## src/rtl/cu_sequencer.sv

```systemverilog
// cu_sequencer: multi-cycle control-unit sequencer. Owns the architectural
// state register, picks one sub-CU's control word / k_mux / next-state per
// instruction class, and handles fetch, memory stalls, illegal opcodes,
// the runaway-sequence watchdog and halt.
module cu_sequencer #(
    parameter int unsigned   CUL      = 35,
    parameter logic [CUL:0]  FETCH_CW = 36'h000001220,
    parameter logic [CUL:0]  NOP_CW   = 36'h000000001,
    parameter int unsigned   MAX_EXEC = 8
) (
    input  logic           clock,
    input  logic           reset_n,
    input  logic [31:0]    IR,
    input  logic           mem_ready,
    input  logic           halt_req,
    input  logic [CUL:0]   cw_imm,
    input  logic [CUL:0]   cw_reg,
    input  logic [CUL:0]   cw_mem,
    input  logic [CUL:0]   cw_br,
    input  logic [3:0]     ns_imm,
    input  logic [3:0]     ns_reg,
    input  logic [3:0]     ns_mem,
    input  logic [3:0]     ns_br,
    input  logic [2:0]     k_imm,
    input  logic [2:0]     k_reg,
    input  logic [2:0]     k_mem,
    input  logic [2:0]     k_br,
    output logic [3:0]     state,
    output logic [CUL:0]   controlWord,
    output logic [2:0]     k_mux,
    output logic           halted,
    output logic           illegal,
    output logic           timeout,
    output logic           retire
);

    typedef enum logic [1:0] {StFetch, StExec, StHalt} phase_e;
    typedef enum logic [2:0] {ClsImm, ClsReg, ClsMem, ClsBr, ClsIll} cls_e;

    localparam logic [3:0] MaxCnt = 4'(MAX_EXEC);

    phase_e     phase_q, phase_d;
    logic [3:0] exec_state_q, exec_state_d;
    logic [3:0] exec_cnt_q, exec_cnt_d;

    cls_e       cls;
    logic [CUL:0] sel_cw;
    logic [CUL:0] stall_cw;
    logic [3:0] sel_ns;
    logic [2:0] sel_k;
    logic       stall;
    logic       at_limit;

    // Only the class-select opcode bits are decoded here; the rest belong to sub-CUs.
    logic unused_ir;
    assign unused_ir = ^{IR[31:29], IR[24:0]};

    // Instruction class decode, first match wins.
    always_comb begin
        cls = ClsIll;
        if (IR[28:26] == 3'b100) begin
            cls = ClsImm;
        end else if (IR[28:26] == 3'b101) begin
            cls = ClsBr;
        end else if (IR[27:25] == 3'b101) begin
            cls = ClsReg;
        end else if (IR[27] && !IR[25]) begin
            cls = ClsMem;
        end
    end

    // Route the selected sub-CU's control word, k_mux and next state.
    always_comb begin
        sel_cw = NOP_CW;
        sel_ns = 4'b0000;
        sel_k  = 3'b000;
        case (cls)
            ClsImm: begin
                sel_cw = cw_imm;
                sel_ns = ns_imm;
                sel_k  = k_imm;
            end
            ClsReg: begin
                sel_cw = cw_reg;
                sel_ns = ns_reg;
                sel_k  = k_reg;
            end
            ClsMem: begin
                sel_cw = cw_mem;
                sel_ns = ns_mem;
                sel_k  = k_mem;
            end
            ClsBr: begin
                sel_cw = cw_br;
                sel_ns = ns_br;
                sel_k  = k_br;
            end
            default: begin
                sel_cw = NOP_CW;
                sel_ns = 4'b0000;
                sel_k  = 3'b000;
            end
        endcase
    end

    // Stalled word: keep the memory access presented, suppress every side effect.
    always_comb begin
        stall_cw        = sel_cw;
        stall_cw[15]    = 1'b0;
        stall_cw[10:8]  = 3'b000;
        stall_cw[1:0]   = 2'b00;
    end

    assign stall    = (phase_q == StExec) && (sel_cw[13:12] != 2'b00) && !mem_ready;
    assign at_limit = (exec_cnt_q == MaxCnt);

    // State register with asynchronous active-low reset.
    always_ff @(posedge clock or negedge reset_n) begin
        if (!reset_n) begin
            phase_q      <= StFetch;
            exec_state_q <= 4'b0000;
            exec_cnt_q   <= 4'd0;
        end else begin
            phase_q      <= phase_d;
            exec_state_q <= exec_state_d;
            exec_cnt_q   <= exec_cnt_d;
        end
    end

    // Next-state logic for phase, exec_state and the watchdog counter.
    always_comb begin
        phase_d      = phase_q;
        exec_state_d = exec_state_q;
        exec_cnt_d   = exec_cnt_q;
        case (phase_q)
            StFetch: begin
                if (mem_ready) begin
                    phase_d      = StExec;
                    exec_state_d = 4'b0001;
                    exec_cnt_d   = 4'd1;
                end
            end
            StExec: begin
                if (!stall) begin
                    if (sel_ns == 4'b0000) begin
                        phase_d      = halt_req ? StHalt : StFetch;
                        exec_state_d = 4'b0000;
                        exec_cnt_d   = 4'd0;
                    end else if (at_limit) begin
                        // Watchdog wins over halt_req; halt is taken at the next boundary.
                        phase_d      = StFetch;
                        exec_state_d = 4'b0000;
                        exec_cnt_d   = 4'd0;
                    end else begin
                        exec_state_d = sel_ns;
                        exec_cnt_d   = exec_cnt_q + 4'd1;
                    end
                end
            end
            StHalt: begin
                if (!halt_req) begin
                    phase_d = StFetch;
                end
            end
            default: begin
                phase_d      = StFetch;
                exec_state_d = 4'b0000;
                exec_cnt_d   = 4'd0;
            end
        endcase
    end

    // Output decode from current phase, selected class and inputs.
    always_comb begin
        state       = 4'b0000;
        controlWord = '0;
        k_mux       = 3'b000;
        halted      = 1'b0;
        illegal     = 1'b0;
        timeout     = 1'b0;
        retire      = 1'b0;
        case (phase_q)
            StFetch: begin
                controlWord = FETCH_CW;
            end
            StExec: begin
                state       = exec_state_q;
                k_mux       = sel_k;
                controlWord = stall ? stall_cw : sel_cw;
                if (!stall) begin
                    if (sel_ns == 4'b0000) begin
                        retire  = 1'b1;
                        illegal = (cls == ClsIll);
                    end else if (at_limit) begin
                        timeout = 1'b1;
                    end
                end
            end
            StHalt: begin
                halted = 1'b1;
            end
            default: begin
                controlWord = FETCH_CW;
            end
        endcase
    end

endmodule

```

## config.mk

```make
export PLATFORM = ihp-sg13g2
export DESIGN_NAME = cu_sequencer
export DESIGN_NICKNAME = d
export VERILOG_FILES = /design/src/rtl/cu_sequencer.sv
export SDC_FILE = /design/constraint.sdc
export NUM_CORES = 1
export LEC_CHECK = 0
export CORE_AREA = 22 22 101 104
export DETAILED_ROUTE_END_ITERATION = 8
export DIE_AREA = 0 0 123 126
export DONT_BUFFER_PORTS = 1
export GPL_TIMING_DRIVEN = 0
export PLACE_DENSITY = 0.65
export SLEW_MARGIN = 15
export SYNTH_ARGS = -nofsm -noshare
export SYNTH_HDL_FRONTEND = slang
export SYNTH_SLANG_ARGS = --single-unit
```

## constraint.sdc

```tcl
create_clock -name clock -period 1.1 [get_ports clock]
set_input_delay 0.055 -clock clock [delete_from_list [all_inputs] [get_ports clock]]
set_output_delay 0.055 -clock clock [all_outputs]
set_load 0.05 [all_outputs]
```

==> impl_metrics.env, run 1 <==
export IMPL_synthTopCellsByArea="a22oi_1 27%, dfrbpq_1 16%, a21oi_1 12%"
export IMPL_antenna_found_initial=0
export IMPL_synth_most_common_cell="a22oi_1"
export IMPL_wirelength_um=15000
export IMPL_seq_area_frac_synth_pct=16.3
export IMPL_clkSinkCount=10
export IMPL_final_setup_tns_ps=-1980
export IMPL_drv_slew=0
export IMPL_slowest_delay_ps=480
export IMPL_drv_fanout=0
export IMPL_crit_type="in -> out"
export IMPL_critical_path_arrival_ps=1270
export IMPL_place_area_um2=3390
export IMPL_total_leakage_power_uw=0.146
export IMPL_crit_family="compound AO/OA/AOI/OAI gates"
export IMPL_wl_per_cell_um=44.6
export IMPL_fillers=249
export IMPL_setup_slack_ps=-222
export IMPL_grt_overflow=0
export IMPL_yosysTopAreaCellShare_pct=27.4
export IMPL_initial_core_util_pct=48.3
export IMPL_synthCells=262
export IMPL_ys_types=27
export IMPL_grt_max_degree=11
export IMPL_tightest_slew_ps=751
export IMPL_gp_congestion=0.671
export IMPL_drc=0
export IMPL_port_buffers=0
export IMPL_maxCapViolations=0
export IMPL_dp_hpwl_um=11700
export IMPL_cp_max_fo=6
export IMPL_relSlewSlack_pct=70.1
export IMPL_hold_path_class="in -> reg"
export IMPL_coreArea_um2=6250
export IMPL_yosysWarnings=1
export IMPL_synth_top_cell_by_area="a22oi_1"
export IMPL_cp_slowest_cell="a221oi_1"
export IMPL_grt_pass1_vias=2364
export IMPL_fp_dieW_um=123
export IMPL_track_usage_pct=12.1
export IMPL_die_area_um2=15500
export IMPL_min_period_over_period_pct=120
export IMPL_syn_area_um2=3020
export IMPL_ant_nets=0
export IMPL_p_per_area_nw_per_um2=756
export IMPL_die_h_um=126
export IMPL_violations="negative setup slack"
export IMPL_ir_drop_mv=18.5
export IMPL_multi_input_area_um2=2510
export IMPL_clk_latency_ps=170
export IMPL_cp_num_buf_inv=2
export IMPL_path_cells="buf_16, buf_16, and2_1, a22oi_1, nand4_1, a21o_2, a221oi_1"
export IMPL_cts_buffer_depth=2
export IMPL_diodes=0
export IMPL_finalSetupViolations=23
export IMPL_hold_slack_ps=104
export IMPL_drtIter0Drc=126
export IMPL_drive_gt1_share_pct=38.3
export IMPL_synth_main_ff_cell="dfrbpq_1"
export IMPL_synth_common_cells="76 x a22oi_1, 41 x a21oi_1, 26 x nand2_1, 16 x and2_1, 15 x buf_1"
export IMPL_status="finished, violations left"
export IMPL_startpoint_type="input port"
export IMPL_crit_required_ps=1040
export IMPL_synth_seq_cells=10
export IMPL_rsz0062_at_grt="yes"
export IMPL_regArea_um2=492
export IMPL_drt_pass1_iter_count=4
export IMPL_avgSynthCellArea_um2=11.5
export IMPL_htreeDepth=1
export IMPL_num_vias=2543
export IMPL_syn_to_final_growth_pct=61.1
export IMPL_fp_row_count=21
export IMPL_syn_nets=470
export IMPL_grt_pass1_wl_um=20100
export IMPL_postLayoutCellArea_um2=4860
export IMPL_crit_path_frequent_cell="buf_16"
export IMPL_hold_viol_final=0
export IMPL_cts_buffers=3
export IMPL_cts_root_buf="buf_4"
export IMPL_cp_end_kind="output pin"
export IMPL_cts_clk_slew_worst_paths_ps=40
export IMPL_min_period_ps=1320
export IMPL_fmax_mhz=757
export IMPL_finClkSkew_ps=2.41
export IMPL_io_pins=255
export IMPL_cts_tree="done"
export IMPL_well_tap_count=0
export IMPL_routed_via_density=7.55
export IMPL_final_nets=547
==> cells by family (layout without fill, tap and decap cells) <==
kind of cell,Yosys count,in the layout,synth area share [%]
buf+inv,34,109,10.1
mux,9,9,5.42
compound gates,133,133,45.5
flops,10,10,16.3
simple gates,76,76,22.7
==> final timing paths <==
| check | slack, ps | to | depth (start not counted) | startpoint |
|---|---|---|---|---|
| max | -220 | controlWord[0] | 7 | IR[27] |
| min | 100 | phase_q[0]$_DFFE_PN0P_ | 2 | mem_ready |
| max reg2reg | -70 | exec_state_q[1]$_DFFE_PN0P_ | 11 | phase_q[1]$_DFFE_PN0P_ |
| min reg2reg | 290 | exec_state_q[2]$_DFFE_PN0P_ | 2 | exec_state_q[2]$_DFFE_PN0P_ |
| max in group asynchronous | 370 | exec_state_q[1]$_DFFE_PN0P_ | 2 | reset_n |
| min in group asynchronous | 420 | exec_state_q[3]$_DFFE_PN0P_ | 1 | reset_n |
==> report_power, final <==
group          internal, uW  switching [uW]  total, uW
Combinational          1190            1560       2760
Sequential              660            73.0        733
Clock                   100            83.4        184
Total                  1950            1720       3670
==> layer usage <==
layer,GRT usage [%],wire [um]
Metal4,0,1000
Metal3,20.0,7100
Metal2,29.6,6940
Metal5,0,0
==> state kept, by name (all words and copies together), names as in the netlist <==
signal and flops:
exec_cnt_q 4, exec_state_q 4, phase_q 2
==> timing repair <==
action | in CTS | in global routing
endpoints found under the hold margin | 11 | 0
cloned | 0 | 0
pin swaps | 37 | 66
hold buffers | 2 | 0
gates resized for setup | 106 | 53
endpoints found under the setup margin | 52 | 51
setup buffers | 41 | 19
==> worst register-to-register path: stages, from the launching register on <==
cell	delay [ps]
dfrbpq_1	190
inv_2	50
nand2_2	70
buf_1	80
buf_1	70
nor2_2	100
a21o_1	160
buf_8	90
buf_16	70
buf_2	70
nand2_1	50
o21ai_1	40
==> layout make-up <==
type / count / share of cell area, %
multi-input combinational: 218 / 51.7
timing repair buffer: 76 / 26.5
inverter: 9 / 1.20
sequential: 10 / 10.1
buffer: 21 / 9.56
clock buffer: 3 / 0.897
==> placed cells by master, fill, tap and decap left out, types with 2 or more instances in the layout <==
cell,count
nor2_1,2
nand2_2,3
dfrbpq_1,9
inv_1,6
a21o_1,4
buf_1,35
a21oi_2,38
buf_8,19
o21ai_1,9
nor4_2,5
and2_2,3
a221oi_1,2
nand2_1,23
buf_16,17
a21oi_1,3
nand4_1,3
nor2b_2,6
buf_4,8
inv_2,2
nor2b_1,3
nand2b_1,3
buf_2,19
a22oi_1,76
mux2_1,9
and2_1,13
nor2_2,5
dlygate4sd3_1,2
nand3_1,2
==> metrics by stage <==
stage	cells	setup WS, ps	util, %	total power (uW)
6_report	337	-222	77.7	3670
5_1_grt	337	-254	77.7	3790
4_1_cts	327	-174	69.3	3200
3_5_place_dp	286	-541	54.2	2430
3_3_place_gp	262	-249	51.4	2350
2_1_floorplan	262	-42.2	-	2110
Power figures use the tool's default switching activity.
==> inputs of run 2 (changes only) <==
- SKIP_LAST_GASP: default -> 1
==> run 2 against run 1 <==
Combinational power decreased by 5%; power decreased by 3.9%; the run still ends with negative setup slack unresolved; critical path type unchanged; clock skew about the same; register-to-register slack about the same; final cell count unchanged; sequential cell count unchanged; first-iteration DRC count increased by 5.6%; worst setup slack got worse by 12 ps; clock-buffer cell count unchanged; die area unchanged; hold slack got worse by 2.1 ps.
==> impl_metrics.env, run 2 (same netlist as run 1, synthesis figures left out) <==
export IMPL_status="finished, violations left"
export IMPL_violations="negative setup slack"
export IMPL_crit_family="compound AO/OA/AOI/OAI gates"
export IMPL_cts_tree="done"
export IMPL_relSlewSlack_pct=70.3
export IMPL_cts_clk_slew_worst_paths_ps=40
export IMPL_cp_num_buf_inv=2
export IMPL_ant_nets=0
export IMPL_drive_gt1_share_pct=38.0
export IMPL_startpoint_type="input port"
export IMPL_die_h_um=126
export IMPL_io_pins=255
export IMPL_p_per_area_nw_per_um2=738
export IMPL_cp_end_kind="output pin"
export IMPL_clk_latency_ps=170
export IMPL_dp_hpwl_um=11700
export IMPL_final_setup_tns_ps=-2290
export IMPL_maxCapViolations=0
export IMPL_crit_type="in -> out"
export IMPL_fp_row_count=21
export IMPL_reg2reg_slack_ps=-80
export IMPL_total_leakage_power_uw=0.148
export IMPL_layout_common_cells="76 x a22oi_1, 38 x a21oi_2, 36 x buf_1"
export IMPL_grt_pass1_vias=2364
export IMPL_top_regs="exec_cnt_q (4), exec_state_q (4), phase_q (2)"
export IMPL_final_common_cell="a22oi_1"
export IMPL_grt_pass1_wl_um=20100
export IMPL_cp_max_fo=6
export IMPL_wirelength_um=15000
export IMPL_setup_slack_ps=-233
export IMPL_diodes=0
export IMPL_fmax_mhz=750
export IMPL_htreeDepth=1
export IMPL_drv_fanout=0
export IMPL_syn_to_final_growth_pct=58.5
export IMPL_cp_num_cells=7
export IMPL_fillers=255
export IMPL_cts_root_buf="buf_4"
export IMPL_initial_core_util_pct=48.3
export IMPL_crit_required_ps=1040
export IMPL_gp_congestion=0.671
export IMPL_grt_max_degree=11
export IMPL_track_usage_pct=12.1
export IMPL_drc=0
export IMPL_hold_viol_final=0
export IMPL_finClkSkew_ps=2.39
export IMPL_min_period_over_period_pct=121
export IMPL_cp_slowest_cell="a221oi_1"
export IMPL_worst_hold_path_num_cells=2
export IMPL_fp_dieW_um=123
export IMPL_well_tap_count=0
export IMPL_drtIter0Drc=133
export IMPL_path_cells="buf_16, buf_16, and2_1, a22oi_1, nand4_1, a21o_2, a221oi_1"
export IMPL_clkSinkCount=10
export IMPL_cts_buffers=3
export IMPL_wl_per_cell_um=44.4
export IMPL_final_nets=547
export IMPL_die_area_um2=15500
export IMPL_tightest_slew_ps=746
export IMPL_num_vias=2529
export IMPL_antenna_found_initial=0
export IMPL_coreArea_um2=6250
export IMPL_routed_via_density=7.50
export IMPL_hold_path_class="in -> reg"
export IMPL_rsz0062_at_grt="yes"
export IMPL_slowest_delay_ps=480
export IMPL_grt_overflow=0
export IMPL_finalPower_uw=3530
export IMPL_crit_path_frequent_cell="buf_16"
export IMPL_finalSetupViolations=34
export IMPL_drt_pass1_iter_count=5
export IMPL_critical_path_arrival_ps=1280
export IMPL_ir_drop_mv=18.5
export IMPL_ff2ff_path_depth=11
export IMPL_min_period_ps=1330
export IMPL_port_buffers=0
export IMPL_cts_buffer_depth=2
export IMPL_drv_slew=0
-- run 2: repair_timing --
item / 4_1_cts / 5_1_grt
resized for setup: 106 / 48
pin swaps: 37 / 58
endpoints found under the setup margin: 52 / 51
hold endpoints to repair: 11 / 0
cloned: 0 / 0
hold buffers: 2 / 0
setup buffers: 41 / 19
-- run 2: final cells by class --
type / instances / area [um^2] / share of cell area (%)
sequential: 10 / 492 / 10.3
inverter: 9 / 58.1 / 1.21
timing repair buffer: 76 / 1240 / 26.0
clock buffer: 3 / 43.5 / 0.911
buffer: 21 / 434 / 9.07
multi-input combinational: 218 / 2510 / 52.6
-- run 2: path summary, 6_finish.rpt --
kind                                              from                     endpoint
setup reg to reg                phase_q[1]$_DFFE_PN0P_  exec_state_q[1]$_DFFE_PN0P_
setup / recovery                                IR[27]               controlWord[0]
max in group asynchronous                      reset_n    exec_cnt_q[2]$_DFFE_PN0P_
hold reg to reg            exec_state_q[2]$_DFFE_PN0P_  exec_state_q[2]$_DFFE_PN0P_
hold / removal                               mem_ready       phase_q[0]$_DFFE_PN0P_
min in group asynchronous                      reset_n  exec_state_q[3]$_DFFE_PN0P_
-- run 2: metrics by stage --
step           util [%]  setup WS (ps)  instance area, um^2  cells  hold slack [ps]
6_report           76.5           -233                 4780    337              102
3_3_place_gp       51.4           -249                 3210    262              143
2_1_floorplan         -          -42.2                 3210    262              134
3_5_place_dp       54.2           -541                 3390    286              143
5_1_grt            76.5           -254                 4780    337              103
4_1_cts            69.3           -174                 4330    327             84.0
-- run 2: power by group --
group | internal [uW] | total, uW | switching [uW]
combinational | 1070 | 2610 | 1540
clock | 100 | 183 | 83.0
sequential | 660 | 733 | 73.0
-- run 2: routing by layer --
metal	wire length (um)	GRT usage, %	vias to the layer above
Metal1	-	-	1164
Metal2	7120	29.6	1233
Metal3	7030	20.0	132
Metal4	801	0	0
Metal5	0	0	-
==> inputs of run 3 (changes only) <==
- ABC_AREA: default -> 1
- CORE_AREA: 22 22 101 104 -> 22 22 102 105
- DIE_AREA: 0 0 123 126 -> 0 0 124 127
- PLACE_DENSITY: 0.65 -> 0.64
- REMOVE_ABC_BUFFERS: default -> 1
==> run 3 against run 2 <==
The flow still finishes with violations (negative setup slack); sequential share of layout area is 2.8 points higher; fmax grew 0.66%; global-route usage decreased by 0.15 points; worst setup slack improved by 8.7 ps; clock power is 8% lower; synthesized area up 1.4%; hold slack got worse by 92 ps; clock-buffer cell count did not move; non-clock buffer count shrank 36; cell area is 21% lower; largest power group unchanged.
==> impl_metrics.env, run 3 <==
export IMPL_cts_buffers=3
export IMPL_fp_row_count=21
export IMPL_hold_path_class="in -> reg"
export IMPL_multi_input_area_um2=2520
export IMPL_critical_path_arrival_ps=1270
export IMPL_drv_fanout=0
export IMPL_cp_end_kind="output pin"
export IMPL_seq_area_frac_synth_pct=16.0
export IMPL_rsz0062_at_grt="yes"
export IMPL_final_setup_tns_ps=-2970
export IMPL_yosysWarnings=1
export IMPL_top_regs="exec_cnt_q (4), exec_state_q (4), phase_q (2)"
export IMPL_regArea_um2=494
export IMPL_syn_to_final_growth_pct=23.4
export IMPL_track_usage_pct=11.9
export IMPL_wirelength_um=14500
export IMPL_violations="negative setup slack"
export IMPL_cts_clk_slew_worst_paths_ps=40
export IMPL_well_tap_count=0
export IMPL_finalSetupViolations=37
export IMPL_final_nets=546
export IMPL_synth_common_cells="72 x a22oi_1, 44 x a21oi_1, 43 x nand2_1, 20 x nor2_1, 19 x nor2b_1"
export IMPL_synthTopCellsByArea="a22oi_1 26%, dfrbpq_1 16%, a21oi_1 13%"
export IMPL_synth_seq_cells=10
export IMPL_cts_root_buf="buf_4"
export IMPL_ir_drop_mv=10.8
export IMPL_drt_pass1_iter_count=4
export IMPL_drv_slew=0
export IMPL_num_vias=2490
export IMPL_grt_pass1_wl_um=20100
export IMPL_postLayoutCellArea_um2=3770
export IMPL_fillers=383
export IMPL_min_period_over_period_pct=120
export IMPL_status="finished, violations left"
export IMPL_cts_tree="done"
export IMPL_finClkSkew_ps=0.922
export IMPL_grt_pass1_vias=2311
export IMPL_layout_common_cells="72 x a22oi_1, 41 x nand2_1, 36 x a21oi_2, 36 x buf_1, 16 x nand2_2"
export IMPL_initial_core_util_pct=48.4
export IMPL_wl_per_cell_um=43.2
export IMPL_place_area_um2=3140
export IMPL_fmax_mhz=755
export IMPL_port_buffers=0
export IMPL_grt_overflow=0
export IMPL_p_per_area_nw_per_um2=815
export IMPL_finalPower_uw=3080
export IMPL_htreeDepth=1
export IMPL_total_leakage_power_uw=0.177
export IMPL_synthCells=293
export IMPL_hold_slack_ps=9.31
export IMPL_diodes=0
export IMPL_antenna_found_initial=0
export IMPL_yosysTopAreaCellShare_pct=25.6
export IMPL_drive_gt1_share_pct=30.4
export IMPL_relSlewSlack_pct=77.7
export IMPL_crit_required_ps=1040
export IMPL_coreArea_um2=6330
export IMPL_synth_top_cell_by_area="a22oi_1"
export IMPL_ant_nets=0
export IMPL_clkSinkCount=10
export IMPL_fp_dieW_um=124
export IMPL_synth_main_ff_cell="dfrbpq_1"
export IMPL_clk_latency_ps=160
export IMPL_dp_hpwl_um=12100
export IMPL_die_h_um=127
export IMPL_min_period_ps=1320
export IMPL_cts_buffer_depth=2
export IMPL_setup_slack_ps=-225
export IMPL_avgSynthCellArea_um2=10.4
export IMPL_cp_max_fo=5
export IMPL_drc=0
export IMPL_synth_most_common_cell="a22oi_1"
export IMPL_die_area_um2=15700
export IMPL_startpoint_type="register"
export IMPL_routed_via_density=7.41
export IMPL_crit_type="reg -> out"
export IMPL_hold_viol_final=0
export IMPL_io_pins=255
export IMPL_syn_area_um2=3060
export IMPL_drtIter0Drc=367
export IMPL_final_util_pct=59.7
export IMPL_maxCapViolations=0
export IMPL_grt_max_degree=11
export IMPL_gp_congestion=0.752
export IMPL_ys_types=23
export IMPL_final_common_cell="a22oi_1"
export IMPL_tightest_slew_ps=559
## run 3: changes by cell type after synthesis, moves of 5 or more
cell     delta
a21o_1      -5
nor2b_1    +13
nand3_1     +6
nor2_1     +13
nand2_1    +17
and2_1     -15
buf_1       -6
inv_1       +8
nand2_2    +14
mux2_1      -9
## run 3: kinds of logic after synthesis
| group | share of synthesized area (%) |
|---|---|
| and+or+nand+nor | 31.8 |
| DFF | 16.0 |
| xor gates and xnor gates | 0.950 |
| buffers and inverters | 9.80 |
| AOI/OAI and AO/OA | 41.5 |
## run 3: routing by layer
layer,wire (um),GRT usage (%)
Metal2,6780,29.2
Metal3,6780,19.2
Metal4,892,0.581
Metal5,60,0.181
## run 3: cell type report
type / count / share of cell area (%)
multi-input combinational: 243 / 66.8
timing repair buffer: 61 / 15.7
sequential: 10 / 13.1
inverter: 19 / 3.32
clock buffer: 3 / 1.15
## run 3: where the power goes
| group | switching (uW) | internal (uW) |
|---|---|---|
| combinational | 1570 | 601 |
| sequential | 64.8 | 676 |
| clock | 69.3 | 99.8 |
| total | 1700 | 1380 |
## run 3: per-stage QoR
| step | setup slack [ps] | instances |
|---|---|---|
| after floorplan | -705 | 272 |
| after detailed placement | -612 | 309 |
| final | -225 | 336 |
| after CTS | -141 | 332 |
| after global routing | -277 | 336 |
| after global placement | -1210 | 272 |
## run 3: worst paths after layout
check | startpoint | to | slack [ps] | cells past startpoint
setup reg to reg | phase_q[0]$_DFFE_PN0P_ | exec_cnt_q[0]$_DFFE_PN0P_ | -120 | 14
max in group asynchronous | reset_n | exec_cnt_q[1]$_DFFE_PN0P_ | 410 | 2
setup / recovery | phase_q[1]$_DFFE_PN0P_ | controlWord[9] | -220 | 8
hold reg to reg | exec_state_q[0]$_DFFE_PN0P_ | exec_state_q[0]$_DFFE_PN0P_ | 290 | 2
hold / removal | halt_req | phase_q[1]$_DFFE_PN0P_ | 9 | 2
min in group asynchronous | reset_n | exec_state_q[2]$_DFFE_PN0P_ | 400 | 1
## run 3: critical path, cell delays in order (launching register included)
cell      delay (ps)
dfrbpq_2         210
nor2_2            70
buf_2             80
nand2_2           40
nand2_2           60
nand2_2           50
buf_1             80
nand2_2           70
o21ai_1          450
## run 3: timing repair
action | in CTS | in global routing
endpoints found under the hold margin | 10 | 0
setup endpoints to repair | 56 | 53
pin swaps | 8 | 12
gates resized for setup | 74 | 19
setup buffers | 25 | 7
hold buffers | 1 | 0
